File: config.mk
export PLATFORM = ihp-sg13g2
export DESIGN_NAME = pattern_det_ctrl
export DESIGN_NICKNAME = d
export VERILOG_FILES = /design/src/rtl/pattern_det_ctrl.sv
export SDC_FILE = /design/constraint.sdc
export NUM_CORES = 1
export LEC_CHECK = 0
export BUFFER_PORTS_ARGS = -buffer_cell sg13g2_buf_2
export CAP_MARGIN = 25
export CORE_MARGIN = 18
export CORE_UTILIZATION = 40
export CTS_CLUSTER_DIAMETER = 150
export DETAILED_ROUTE_END_ITERATION = 16
export GPL_TIMING_DRIVEN = 0
export MAX_ROUTING_LAYER = Metal4
export RECOVER_POWER = 50
export SLEW_MARGIN = 10
export SYNTH_ARGS = -nofsm -noshare
export SYNTH_HDL_FRONTEND = slang
export SYNTH_SLANG_ARGS = --single-unit
File: constraint.sdc
create_clock -name clk -period 1.35 [get_ports clk]
set_input_delay 0.135 -clock clk [delete_from_list [all_inputs] [get_ports clk]]
set_output_delay 0.135 -clock clk [all_outputs]
set_load 0.01 [all_outputs]
File: src/rtl/pattern_det_ctrl.sv
// Programmable serial pattern detector: IDLE/RUN/DONE frame sequencer with a Mealy match output.
// Define OVERLAP_EN for overlapping detection; the default restarts the search after every match.
module pattern_det_ctrl #(
  parameter int unsigned PAT_W   = 4,
  parameter int unsigned CNT_W   = 8,
  parameter int unsigned FRAME_W = 8
) (
  input  logic               clk,
  input  logic               reset,
  input  logic               cfg_we,
  input  logic [PAT_W-1:0]   cfg_pat,
  input  logic [3:0]         cfg_len,
  input  logic               start,
  input  logic [FRAME_W-1:0] frame_len,
  input  logic               abort,
  input  logic               x,
  input  logic               x_valid,
  output logic               y,
  output logic               busy,
  output logic               done,
  output logic [CNT_W-1:0]   match_cnt,
  output logic               err
);

  // The oldest history bit never reaches the compare window, so it is not stored.
  localparam int unsigned HistW = (PAT_W > 1) ? PAT_W - 1 : 1;
  localparam logic [3:0] PatWL = 4'(PAT_W);
  localparam logic [FRAME_W-1:0] FrameOne = FRAME_W'(1);

  typedef enum logic [1:0] {StIdle, StRun, StDone} state_e;

  state_e             state;
  logic [PAT_W-1:0]   pattern;
  logic [3:0]         len;
  logic [HistW-1:0]   history;
  logic [3:0]         seen;
  logic [FRAME_W-1:0] bit_cnt;
  logic [FRAME_W-1:0] frame_q;

  logic [PAT_W-1:0]   shifted;
  logic [PAT_W-1:0]   mask;
  logic               cfg_legal;
  logic               hit;
  logic               last_bit;

  always_comb begin
    shifted    = '0;
    shifted[0] = x;
    for (int i = 1; i < int'(PAT_W); i++) shifted[i] = history[i-1];
    mask = '0;
    for (int i = 0; i < int'(PAT_W); i++) mask[i] = (4'(i) < len);
  end

  assign cfg_legal = (cfg_len != 4'd0) && (cfg_len <= PatWL);
  assign hit = (state == StRun) && x_valid && (({1'b0, seen} + 5'd1) >= {1'b0, len}) &&
               (((shifted ^ pattern) & mask) == '0);
  assign y = hit;
  assign last_bit = (bit_cnt == frame_q - FrameOne);

  always_ff @(posedge clk) begin
    if (!reset) begin
      state     <= StIdle;
      pattern   <= '0;
      len       <= PatWL;
      history   <= '0;
      seen      <= '0;
      bit_cnt   <= '0;
      frame_q   <= '0;
      busy      <= 1'b0;
      done      <= 1'b0;
      match_cnt <= '0;
      err       <= 1'b0;
    end else begin
      done <= 1'b0;
      unique case (state)
        StIdle: begin
          if (cfg_we) begin
            if (cfg_legal) begin
              pattern <= cfg_pat;
              len     <= cfg_len;
              err     <= 1'b0;
            end else begin
              err <= 1'b1;
            end
          end
          if (start) begin
            match_cnt <= '0;
            if (frame_len != '0) begin
              state   <= StRun;
              busy    <= 1'b1;
              bit_cnt <= '0;
              seen    <= '0;
              history <= '0;
              frame_q <= frame_len;
            end else begin
              state <= StDone;
              done  <= 1'b1;
            end
          end
        end
        StRun: begin
          if (abort) begin
            state <= StIdle;
            busy  <= 1'b0;
          end else if (x_valid) begin
            bit_cnt <= bit_cnt + FrameOne;
            if (hit && (match_cnt != '1)) match_cnt <= match_cnt + 1'b1;
`ifdef OVERLAP_EN
            history <= shifted[HistW-1:0];
            if (seen < PatWL) seen <= seen + 4'd1;
`else
            if (hit) begin
              history <= '0;
              seen    <= '0;
            end else begin
              history <= shifted[HistW-1:0];
              if (seen < PatWL) seen <= seen + 4'd1;
            end
`endif
            if (last_bit) begin
              state <= StDone;
              busy  <= 1'b0;
              done  <= 1'b1;
            end
          end
        end
        StDone: state <= StIdle;
        default: state <= StIdle;
      endcase
    end
  end

endmodule

File: ihp-sg13g2_excerpts/config.mk
# Excerpt of ihp-sg13g2/config.mk
# The design's config.mk overrides what is set with ?=.
export DONT_USE_CELLS += \
sg13g2_lgcp_1 \
sg13g2_sighold \
sg13g2_slgcp_1 \
sg13g2_dfrbp_2
export IO_PLACER_V ?= Metal2
export IO_PLACER_H ?= Metal3
export CORE_MARGIN ?= 17.5
export PLACE_DENSITY ?= 0.65
export MIN_ROUTING_LAYER    ?= Metal2
export MAX_ROUTING_LAYER    ?= Metal5
File: ihp-sg13g2_excerpts/tech.lef
# Excerpt of ihp-sg13g2/lef/sg13g2_tech.lef
LAYER Metal2
  TYPE ROUTING ;
  DIRECTION VERTICAL ;
  PITCH 0.48 ;
  WIDTH 0.20 ;
END Metal2
LAYER Metal3
  TYPE ROUTING ;
  DIRECTION HORIZONTAL ;
  PITCH 0.42 ;
  WIDTH 0.20 ;
END Metal3
LAYER Metal4
  TYPE ROUTING ;
  DIRECTION VERTICAL ;
  PITCH 0.48 ;
  WIDTH 0.20 ;
END Metal4
LAYER Metal5
  TYPE ROUTING ;
  DIRECTION HORIZONTAL ;
  PITCH 0.42 ;
  WIDTH 0.20 ;
END Metal5
# Excerpt of ihp-sg13g2/lef/sg13g2_stdcell.lef
SITE CoreSite
  CLASS CORE ;
  SIZE 0.48 BY 3.78 ;
END CoreSite
File: ihp-sg13g2_excerpts/setRC.tcl
# Excerpt of ihp-sg13g2/setRC.tcl
# Resistance in kohm and capacitance in pF, per um of wire. Final timing uses extracted values instead.
set_layer_rc -layer Metal2 -resistance 2.53519E-03 -capacitance 1.69121E-04
set_layer_rc -layer Metal3 -resistance 1.54329E-03 -capacitance 1.82832E-04
set_layer_rc -layer Metal4 -resistance 6.31424E-04 -capacitance 1.66454E-04
set_layer_rc -layer Metal5 -resistance 6.84051E-04 -capacitance 8.57431E-05
set_wire_rc -signal -resistance 2.07259E-03 -capacitance 1.73072E-04
set_wire_rc -clock -resistance 2.48603E-03 -capacitance 1.44812E-04
File: ihp-sg13g2_excerpts/cells.lib
/* Excerpt of the cell library that the flow read, with its values unchanged. It holds, for a
   selection of cell families, the type with the most total area after synthesis (run 1). Some cells
   of the worst setup path after synthesis (run 1) are included. Delay tables are given for some
   arcs of that path. Of an arc's conditions, only those that set its delay on the path are kept.
   Other cells, attributes and tables are omitted. */
/* ihp-sg13g2/lib/sg13g2_stdcell_typ_1p20V_25C.lib */
library (sg13g2_stdcell_typ_1p20V_25C) {
  delay_model : table_lookup;
  capacitive_load_unit (1,pf);
  leakage_power_unit : "1pW";
  time_unit : "1ns";
  voltage_unit : "1V";
  nom_temperature : 25;
  nom_voltage : 1.2;
  operating_conditions (sg13g2_stdcell_typ_1p20V_25C) {
    process : 1;
    temperature : 25;
    voltage : 1.2;
  }
  lu_table_template (TIMING_DELAY_7x7ds1) {
    variable_1 : input_net_transition;
    variable_2 : total_output_net_capacitance;
  }
  cell (sg13g2_a21oi_1) {
    area : 9.072;
    cell_leakage_power : 114.477;
    pin (Y) {
      direction : "output";
      function : "!((A1*A2)+B1)";
    }
    pin (A1) {
      direction : "input";
      capacitance : 0.00301392;
    }
    pin (A2) {
      direction : "input";
      capacitance : 0.00304949;
    }
    pin (B1) {
      direction : "input";
      capacitance : 0.00287829;
    }
  }
  cell (sg13g2_a221oi_1) {
    area : 14.5152;
    pin (Y) {
      direction : "output";
      function : "!((A1*A2)+(B1*B2)+C1)";
      timing () {
        related_pin : "C1";
        timing_sense : negative_unate;
        timing_type : combinational;
        when : "(A1 * !A2 * !B1 * !B2)";
        cell_fall (TIMING_DELAY_7x7ds1) {
          index_1 ("0.0186, 0.0966, 0.174, 0.3294, 0.6408, 1.263, 2.5074");
          index_2 ("0.001, 0.0234, 0.039, 0.0648, 0.108, 0.18, 0.3");
          values ( \
            "0.0250417, 0.0765425, 0.111231, 0.168607, 0.264601, 0.424722, 0.691077", \
            "0.0502378, 0.123184, 0.160641, 0.219034, 0.314951, 0.474842, 0.741939", \
            "0.0638506, 0.158274, 0.202122, 0.265591, 0.364105, 0.52417, 0.790593", \
            "0.0816278, 0.211206, 0.267067, 0.344019, 0.454403, 0.620753, 0.888089", \
            "0.104616, 0.288349, 0.364557, 0.465874, 0.603375, 0.796153, 1.08109", \
            "0.132301, 0.394925, 0.504156, 0.643312, 0.830175, 1.07615, 1.41618", \
            "0.161551, 0.52979, 0.689709, 0.893486, 1.15285, 1.49308, 1.93594" \
          );
        }
      }
    }
    pin (A1) {
      direction : "input";
      capacitance : 0.00296655;
    }
    pin (A2) {
      direction : "input";
      capacitance : 0.00300247;
    }
    pin (B1) {
      direction : "input";
      capacitance : 0.00292453;
    }
    pin (B2) {
      direction : "input";
      capacitance : 0.00302059;
    }
    pin (C1) {
      direction : "input";
      capacitance : 0.0028559;
    }
  }
  cell (sg13g2_dfrbpq_1) {
    area : 48.9888;
    cell_leakage_power : 510.516;
    pin (Q) {
      direction : "output";
      function : "IQ";
    }
    pin (CLK) {
      direction : "input";
      capacitance : 0.00276968;
    }
    pin (D) {
      direction : "input";
      capacitance : 0.00141962;
    }
    pin (RESET_B) {
      direction : "input";
      capacitance : 0.00508666;
    }
    ff (IQ,IQN) {
      clear : "RESET_B'";
      clocked_on : "CLK";
      next_state : "D";
    }
  }
  cell (sg13g2_nand2_1) {
    area : 7.2576;
    cell_leakage_power : 81.2456;
    pin (Y) {
      direction : "output";
      function : "!(A*B)";
    }
    pin (A) {
      direction : "input";
      capacitance : 0.00288593;
    }
    pin (B) {
      direction : "input";
      capacitance : 0.00297812;
    }
  }
  cell (sg13g2_o21ai_1) {
    area : 9.072;
    pin (Y) {
      direction : "output";
      function : "!((A1+A2)*B1)";
      timing () {
        related_pin : "A1";
        timing_sense : negative_unate;
        timing_type : combinational;
        cell_rise (TIMING_DELAY_7x7ds1) {
          index_1 ("0.0186, 0.0966, 0.174, 0.3294, 0.6408, 1.263, 2.5074");
          index_2 ("0.001, 0.0234, 0.039, 0.0648, 0.108, 0.18, 0.3");
          values ( \
            "0.0668415, 0.223627, 0.330984, 0.508018, 0.804765, 1.29807, 2.12143", \
            "0.0953483, 0.256032, 0.363672, 0.540956, 0.837477, 1.33134, 2.15476", \
            "0.113884, 0.283765, 0.391799, 0.569293, 0.86581, 1.36012, 2.18272", \
            "0.14018, 0.334521, 0.447091, 0.626565, 0.923634, 1.41808, 2.24234", \
            "0.177062, 0.419033, 0.545726, 0.737104, 1.04045, 1.5361, 2.35958", \
            "0.230108, 0.545586, 0.69841, 0.92049, 1.25197, 1.76604, 2.59242", \
            "0.311662, 0.729801, 0.929623, 1.20332, 1.59581, 2.17108, 3.04503" \
          );
        }
      }
    }
    pin (A1) {
      direction : "input";
      capacitance : 0.00337155;
    }
    pin (A2) {
      direction : "input";
      capacitance : 0.0033406;
    }
    pin (B1) {
      direction : "input";
      capacitance : 0.00320963;
    }
  }
  cell (sg13g2_or4_1) {
    area : 14.5152;
    pin (X) {
      direction : "output";
      function : "(A+B+C+D)";
      timing () {
        related_pin : "B";
        timing_sense : positive_unate;
        timing_type : combinational;
        cell_fall (TIMING_DELAY_7x7ds1) {
          index_1 ("0.0186, 0.0966, 0.174, 0.3294, 0.6408, 1.263, 2.5074");
          index_2 ("0.001, 0.0234, 0.039, 0.0648, 0.108, 0.18, 0.3");
          values ( \
            "0.181325, 0.268258, 0.309495, 0.371542, 0.469797, 0.630878, 0.897487", \
            "0.207851, 0.294941, 0.336359, 0.39829, 0.496781, 0.65741, 0.924235", \
            "0.227657, 0.315357, 0.35701, 0.419156, 0.517663, 0.678368, 0.945088", \
            "0.258387, 0.349032, 0.391333, 0.45422, 0.553224, 0.714335, 0.981001", \
            "0.302247, 0.398725, 0.442148, 0.507058, 0.606433, 0.768389, 1.03559", \
            "0.357029, 0.466293, 0.512459, 0.57855, 0.680087, 0.842298, 1.10993", \
            "0.432133, 0.563084, 0.615348, 0.686853, 0.790873, 0.955316, 1.22272" \
          );
        }
      }
    }
    pin (A) {
      direction : "input";
      capacitance : 0.00258785;
    }
    pin (B) {
      direction : "input";
      capacitance : 0.00249715;
    }
    pin (C) {
      direction : "input";
      capacitance : 0.00246439;
    }
    pin (D) {
      direction : "input";
      capacitance : 0.00238229;
    }
  }
}
======== Use of the excerpt's cells after synthesis (run 1) ========
cells by type
  cell type         count  total area (sq um)
  dfrbpq_1          44     2155.5
  a21oi_1           28     254.0
  nand2_1           35     254.0
  o21ai_1           25     226.8
  a221oi_1          4      58.1
  or4_1             3      43.5
  other types (30)  177    1886.7
  all cells         316    4878.6

======== Cell delays on the worst setup path before layout (run 1) ========
OpenSTA, ideal clock, no wires.
start of the path
  path type ............................... reg-to-reg
  launch clock arrival .................... 0.0000 ns
arcs
  cell type  pins      edge in and out  input transition (ns)  fanout  output load (pF)  cell delay (ns)  arrival at the output (ns)
  dfrbpq_1   CLK -> Q  rise -> fall     0.0000                 6       0.0203            0.1925           0.1925
  or4_1      A -> X    fall -> fall     0.0698                 2       0.0084            0.2321           0.4246
  nor4_1     C -> Y    fall -> rise     0.0592                 1       0.0029            0.1332           0.5578
  a221oi_1   C1 -> Y   rise -> fall     0.1167                 1       0.0025            0.0589           0.6167
  or4_1      B -> X    fall -> fall     0.0666                 3       0.0124            0.2419           0.8586
  o21ai_1    A1 -> Y   fall -> rise     0.0720                 1       0.0029            0.1000           0.9586
  a221oi_1   B1 -> Y   rise -> fall     0.0802                 1       0.0014            0.0726           1.0312
end of the path
  data arrival time ....................... 1.0312 ns
  required time ........................... 1.2141 ns
  path slack .............................. 0.1829 ns

==> results of run 1 <==
path summary, 6_finish.rpt:
path,start,endpoint,slack (ps),cells past startpoint
setup / recovery,len[2]$_SDFFE_PN1P_,match_cnt[0]$_SDFFE_PN0P_,-70,13
setup reg to reg,len[2]$_SDFFE_PN1P_,match_cnt[0]$_SDFFE_PN0P_,-70,13
hold / removal,frame_len[4],frame_q[4]$_SDFFE_PN0P_,80,3
hold reg to reg,err$_SDFFE_PN0P_,err$_SDFFE_PN0P_,290,2
flip-flops by register name, summed over array words and instances, names as in the netlist:
| name | count |
|---|---|
| bit_cnt | 8 |
| busy | 1 |
| done | 1 |
| err | 1 |
| frame_q | 8 |
| history | 3 |
| len | 4 |
| match_cnt | 8 |
| pattern | 4 |
| seen | 4 |
| state | 2 |
synthesized netlist by cell type:
master | number | area, sq um
a21o_1 | 7 | 88.91
a21oi_1 | 28 | 254.0
a221oi_1 | 4 | 58.06
a22oi_1 | 8 | 86.79
and2_1 | 12 | 108.9
and3_1 | 4 | 50.80
and4_1 | 5 | 72.58
buf_1 | 4 | 29.03
buf_16 | 1 | 45.36
buf_2 | 1 | 9.072
buf_4 | 1 | 14.52
buf_8 | 2 | 47.17
dfrbpq_1 | 44 | 2156
inv_1 | 20 | 108.9
inv_8 | 1 | 18.14
mux2_1 | 7 | 127.0
nand2_1 | 35 | 254.0
nand2_2 | 1 | 10.89
nand2b_1 | 7 | 63.50
nand2b_2 | 2 | 29.03
nand3_1 | 15 | 136.1
nand3b_1 | 3 | 38.10
nand4_1 | 8 | 87.09
nor2_1 | 25 | 181.4
nor2_2 | 2 | 21.77
nor2b_1 | 5 | 45.36
nor3_1 | 5 | 45.36
nor3_2 | 3 | 48.99
nor4_1 | 6 | 65.32
nor4_2 | 3 | 65.32
o21ai_1 | 25 | 226.8
or2_1 | 5 | 45.36
or4_1 | 3 | 43.55
tiehi | 1 | 7.258
xnor2_1 | 6 | 87.09
xor2_1 | 7 | 101.6
area by class of cell:
| class | instances | area (sq um) | share of cell area [%] |
|---|---|---|---|
| plain buffers | 8 | 121.6 | 2.014 |
| multi-input cells | 241 | 2477 | 41.03 |
| tie cells | 44 | 319.3 | 5.290 |
| clock buffers | 9 | 130.6 | 2.164 |
| inverters | 21 | 127.0 | 2.104 |
| clock inverters | 4 | 21.77 | 0.3607 |
| flip-flops and latches | 44 | 2168 | 35.92 |
| repair buffers | 68 | 671.3 | 11.12 |
placed cells by master (no fill, tap or decap), drive strengths merged, types with 8 or more instances in the layout:
cell type / instances
nand3: 15
and2: 12
o21ai: 25
inv: 25
buf: 85
nor4: 9
nand4: 8
nand2b: 9
tiehi: 44
nand2: 36
dfrbpq: 44
nor2: 27
nor3: 8
a21oi: 28
a22oi: 8
tightest hold or removal path, delay by kind of cell:
| kind | cells | cell delay [ps] |
|---|---|---|
| compound gates | 1 | 50 |
| simple gates | 1 | 30 |
| buf+inv | 1 | 70 |
power by group through the flow:
stage                     combinational (mW)  clock, mW  sequential, mW
after floorplan                        0.176          0            1.87
after global placement                 0.248          0            1.88
after detailed placement               0.260          0            1.88
after CTS                              0.272      0.590            1.85
after global routing                   0.323      0.638            1.86
final                                  0.287      0.559            1.86
routing by layer:
metal / global-route usage, % / wire, um / vias up
Metal4: 0 / 147 / 0
Metal3: 9.339 / 3973 / 38
Metal1: - / - / 1347
Metal2: 16.85 / 5461 / 1111
Metal5: - / 0 / -
timing repair:
| item | in CTS | in global routing |
|---|---|---|
| endpoints found under the setup margin | 23 | 39 |
| pin swaps | 5 | 13 |
| setup buffers | 11 | 13 |
| gates resized for setup | 15 | 20 |
metrics by stage:
stage          std cells  power [mW]  cell area, sq um  setup slack [ps]  util (%)
2_1_floorplan        359       2.045              5191             182.9         -
3_3_place_gp         393       2.125              5499           -0.7726     47.27
3_5_place_dp         405       2.138              5587            -520.7     48.02
4_1_cts              428       2.714              5928            -199.8     50.95
5_1_grt              439       2.825              6037            -198.3     51.89
6_report             439       2.706              6037            -69.09     51.89
cells by family (layout without fill, tap and decap cells):
logic type | Yosys count | in the layout | synth area share (%)
AO/OA/AOI/OAI | 72 | 72 | 14.65
multiplexers | 7 | 7 | 2.603
buffers and inverters | 30 | 110 | 5.579
AND/OR/NAND/NOR | 149 | 149 | 28.97
XOR/XNOR | 13 | 13 | 3.868
other | 1 | 44 | 0.1488
flip-flops | 44 | 44 | 44.18
==> results.yml, run 1 <==
global_routing:
  grt_overflow_total: 0
  antenna_found_initial: 0
  track_usage_pct: 8.788
  grt_first_pass_wirelength_um: 15540
  grt_pass1_vias: 2505
  grt_max_degree: 9
worst_setup_path:
  critPathRequiredTime_ps: 1450
  cp_common_cell: "buf_16"
  path_delay_family: "buffers and inverters"
  crit_buf_inv: 7
  cp_max_fo: 5
  crit_arrival_ps: 1520
  crit_type: "flip-flop to flip-flop"
  crit_slowest_cell: "dfrbpq_2"
  startpoint_type: "flip-flop"
  critPathCaptureType: "flip-flop"
  worstPathCellList: "or2_1, buf_1, a21o_1, a221oi_1, nand3_1, buf_4, inv_8, buf_16, buf_16, buf_2, buf_16, nand2_2, a22oi_1"
  max_stage_delay_ps: 200
route:
  ant_nets: 0
  routed_wl_um: 9582
  avgRoutedWirePerCell_um: 21.83
  via_per_inst: 5.686
  drt_iter0_drc: 191
  drc: 0
  num_vias: 2496
  drt-pass1-iter-count: 4
floorplan:
  die_y_um: 146.4
  dieArea_sq_mm: 0.02144
  core_sq_mm: 0.01163
  io_pins: 35
  die_x_um: 146.4
  num_rows: 28
  start_util_pct: 41.94
  well_tap_count: 0
power:
  power_density_mw_per_mm2: 448.2
  peakVddDrop_uv: 3408
  combPwrFrac_pct: 10.6
  p_int_mw: 2.204
  power.leakage_nw: 372.0
  switchingPower_mw: 0.5014
  switching_share_pct: 18.53
  share_seq_of_total_power_pct: 68.7
  p_clk_share_pct: 20.7
sta:
  worst_slew_pin_slew_ps: 324.7
  fin_crit_ps: 1419
  hold_viol: 0
  setup_viol: 8
  rsz0062_at_grt: "yes"
  fin_ws_ps: -69.09
  fin_hold_ws_ps: 79.79
  final.period_utilization_pct: 105.1
  slew_viol_final: 0
  clock_skew_ps: 6.150
  fin_setup_tns_ps: -371.4
  drv_fanout: 0
  timing.max_slew.rel_slack_pct: 87.05
  fmax_ghz: 0.7047
placement:
  gp_routability_congestion: 0.5806
  port_buffers: 34
  dp_hpwl_um: 7266
synth:
  synth_cells: 316
  synth-seq-cells: 44
  yosysSeqAreaShare_pct: 44.18
  synth_area_sq_mm: 0.004879
  ys_types: 36
  syn-mean-instance-area_sq_um: 15.44
  yosysWarnings: 1
run:
  cap_violations: 0
clocking:
  htree_levels: 3
  cts.sinks: 44
  cts_hold_buf: 0
  clock_path_buffers: 2
  cts_tree: "done"
  path_clk_slew_ps: 50
  cts_buffers: 9
  clk_latency_ps: 240
  clockRootBuffer: "buf_4"
status:
  status: "finished, violations left"
  violations: "setup timing"
layout:
  fin_nets: 460
  fill_cells: 702
  antenna_cells: 0
  syn_to_final_growth_pct: 23.73
  drive_gt1_share_pct: 15.49
worst_hold_path:
  hp-class: "input port to flip-flop"
(Power assumes the default switching activity.)
==> inputs of run 2 (changes only) <==
--- a/config.mk
+++ b/config.mk
@@ -8,11 +8,12 @@
 export BUFFER_PORTS_ARGS = -buffer_cell sg13g2_buf_2
 export CAP_MARGIN = 25
 export CORE_MARGIN = 18
-export CORE_UTILIZATION = 40
+export CORE_UTILIZATION = 59
 export CTS_CLUSTER_DIAMETER = 150
 export DETAILED_ROUTE_END_ITERATION = 16
 export GPL_TIMING_DRIVEN = 0
 export MAX_ROUTING_LAYER = Metal4
+export PLACE_DENSITY = 0.82
 export RECOVER_POWER = 50
 export SLEW_MARGIN = 10
 export SYNTH_ARGS = -nofsm -noshare
==> run 2 against run 1 <==
The run still ends with setup timing unresolved. Sequential cell count unchanged. Setup slack better by 13 ps. Sequential power hardly changed. Sequential share of layout area grew 0.56 points. Register-to-register slack better by 50 ps. Die area is 25% lower. Global-route usage up 3.2 points. Combinational power barely moved. Critical path depth down 5. First-iteration DRC count shrank 21%. Clock-buffer cell count unchanged. Worst hold slack better by 6.2 ps.
==> results.yml, run 2 (same netlist as run 1, synthesis figures left out) <==
sta:
  worst_slew_pin_slew_ps: 313.4
  hold_viol: 0
  setup_viol: 6
  rsz0062_at_grt: "yes"
  fin_crit_ps: 1406
  drv_fanout: 0
  fmax_ghz: 0.7111
  final.period_utilization_pct: 104.2
  clock_skew_ps: 8.306
  slew_viol_final: 0
  fin_ws_ps: -56.31
  timing.max_slew.rel_slack_pct: 87.50
global_routing:
  grt_first_pass_wirelength_um: 15720
  track_usage_pct: 12.01
  grt_pass1_vias: 2553
  grt_max_degree: 9
  antenna_found_initial: 0
  grt_overflow_total: 0
worst_setup_path:
  crit_slowest_cell: "dfrbpq_2"
  cp_common_cell: "buf_16"
  critPathCaptureType: "primary output"
  r2r_slack_ps: -20
  reg2regPathDepth: 10
  startpoint_type: "flip-flop"
  timing.rr.start: "seen[1]$_SDFFE_PN0P_"
  critPathRequiredTime_ps: 1220
  max_stage_delay_ps: 200
  cp_max_fo: 4
  worstPathCellList: "or2_1, a21o_1, a221oi_1, nand3_1, buf_8, inv_16, buf_16, buf_16"
  r2r-end: "seen[0]$_SDFFE_PN0P_"
  crit_type: "flip-flop to primary output"
  crit_arrival_ps: 1270
floorplan:
  die_x_um: 126.9
  well_tap_count: 0
  die_y_um: 126.9
  dieArea_sq_mm: 0.01611
  io_pins: 35
  start_util_pct: 62.19
  num_rows: 23
  core_sq_mm: 0.007845
route:
  routed-wl-metal3_um: 3700
  num_vias: 2575
  via_per_inst: 5.947
  drt-pass1-iter-count: 4
  dr.max_layer_used: "Metal4"
  wl_metal4_um: 506
  drc: 0
  drt_iter0_drc: 151
  routed_wl_um: 9606
  avgRoutedWirePerCell_um: 22.18
  wl_metal2_um: 5399
  ant_nets: 0
power:
  switchingPower_mw: 0.4990
  combPwrFrac_pct: 10.7
  power.leakage_nw: 151.0
  switching_share_pct: 18.49
  power_density_mw_per_mm2: 453.9
  p_int_mw: 2.199
  share_seq_of_total_power_pct: 68.8
  peakVddDrop_uv: 6522
  p_clk_share_pct: 20.5
placement:
  gp_routability_congestion: 0.5811
  preCtsSetupSlack_ps: -483.7
  port_buffers: 34
  place_inst: 405
  dp_hpwl_um: 7284
worst_hold_path:
  hold_path_end: "frame_q[7]$_SDFFE_PN0P_"
  hold_start: "frame_len[7]"
  hp-class: "input port to flip-flop"
  hold_path_depth: 3
layout:
  fin_cells: 433
  antenna_cells: 0
  reg.largest.list: "bit_cnt (8), frame_q (8), match_cnt (8)"
  final_common_cell: "tiehi"
  fin_nets: 454
  syn_to_final_growth_pct: 21.83
  drive_gt1_share_pct: 14.32
  fill_cells: 357
  layout_common_cells: "44 x tiehi, 38 x buf_1, 37 x dfrbpq_1"
clocking:
  path_clk_slew_ps: 50
  clock_path_buffers: 2
  clockRootBuffer: "buf_4"
  cts_buffers: 9
  clk_latency_ps: 230
  cts.sinks: 44
  cts_tree: "done"
  cts_hold_buf: 0
  htree_levels: 3
status:
  violations: "setup timing"
  status: "finished, violations left"
run:
  cap_violations: 0
## run 2: routing by layer
metal   global-route usage, %  vias to the layer above
Metal5                      -                        -
Metal4                 0.1488                        0
Metal3                  12.03                      100
Metal2                  23.86                     1140
Metal1                      -                     1335
## run 2: worst max path at each step
stage                                       start  slack, ps  depth (start not counted)                         to
after CTS                   state[1]$_SDFFE_PN0P_       -100                         10                          y
after detailed placement    state[1]$_SDFFE_PN0P_       -480                         13  match_cnt[0]$_SDFFE_PN0P_
after global routing          len[2]$_SDFFE_PN1P_       -130                          8                          y
after global placement    frame_q[0]$_SDFFE_PN0P_         60                          6          busy$_SDFFE_PN0P_
final                         len[3]$_SDFFE_PN0P_        -60                          8                          y
after floorplan           frame_q[0]$_SDFFE_PN0P_        180                          6          busy$_SDFFE_PN0P_
## run 2: what timing repair did
action,CTS,global route
pin swaps,3,16
cloned,0,0
endpoints found under the setup margin,22,35
setup buffers,9,10
gates resized for setup,18,16
## run 2: cell type report
cell class | count | area, sq um | area share, %
timing repair buffer | 63 | 616.9 | 10.38
clock inverter | 4 | 21.77 | 0.3663
sequential | 44 | 2168 | 36.48
buffer | 7 | 85.28 | 1.435
multi-input combinational | 241 | 2459 | 41.36
inverter | 21 | 143.3 | 2.411
tie | 44 | 319.3 | 5.372
clock buffer | 9 | 130.6 | 2.198
## run 2: worst max-delay path: cells and delay by family, from the launching register on
family          cells  cell delay (ps)
compound gates      2              300
flops               1              200
simple gates        2              270
buf+inv             4              280
## run 2: power groups by stage
| stage | sequential, mW | combinational [mW] | clock, mW |
|---|---|---|---|
| finish | 1.86 | 0.289 | 0.554 |
| global route | 1.86 | 0.319 | 0.622 |
| CTS | 1.85 | 0.271 | 0.571 |
| detailed placement | 1.87 | 0.260 | 0 |
| global placement | 1.87 | 0.245 | 0 |
| floorplan | 1.87 | 0.176 | 0 |
## run 2: metrics by stage
stage                     setup TNS [ps]  total power, mW  cell area [sq um]  hold WS, ps  util, %
after floorplan                        0            2.045               5191        240.8        -
final                             -111.1            2.698               5944        85.94    75.76
after CTS                         -936.2            2.694               5917        75.00    75.42
after global routing               -1004            2.797               5944        70.17    75.76
after detailed placement           -5093            2.135               5587        286.7    71.21
after global placement                 0            2.120               5499        278.4    70.10
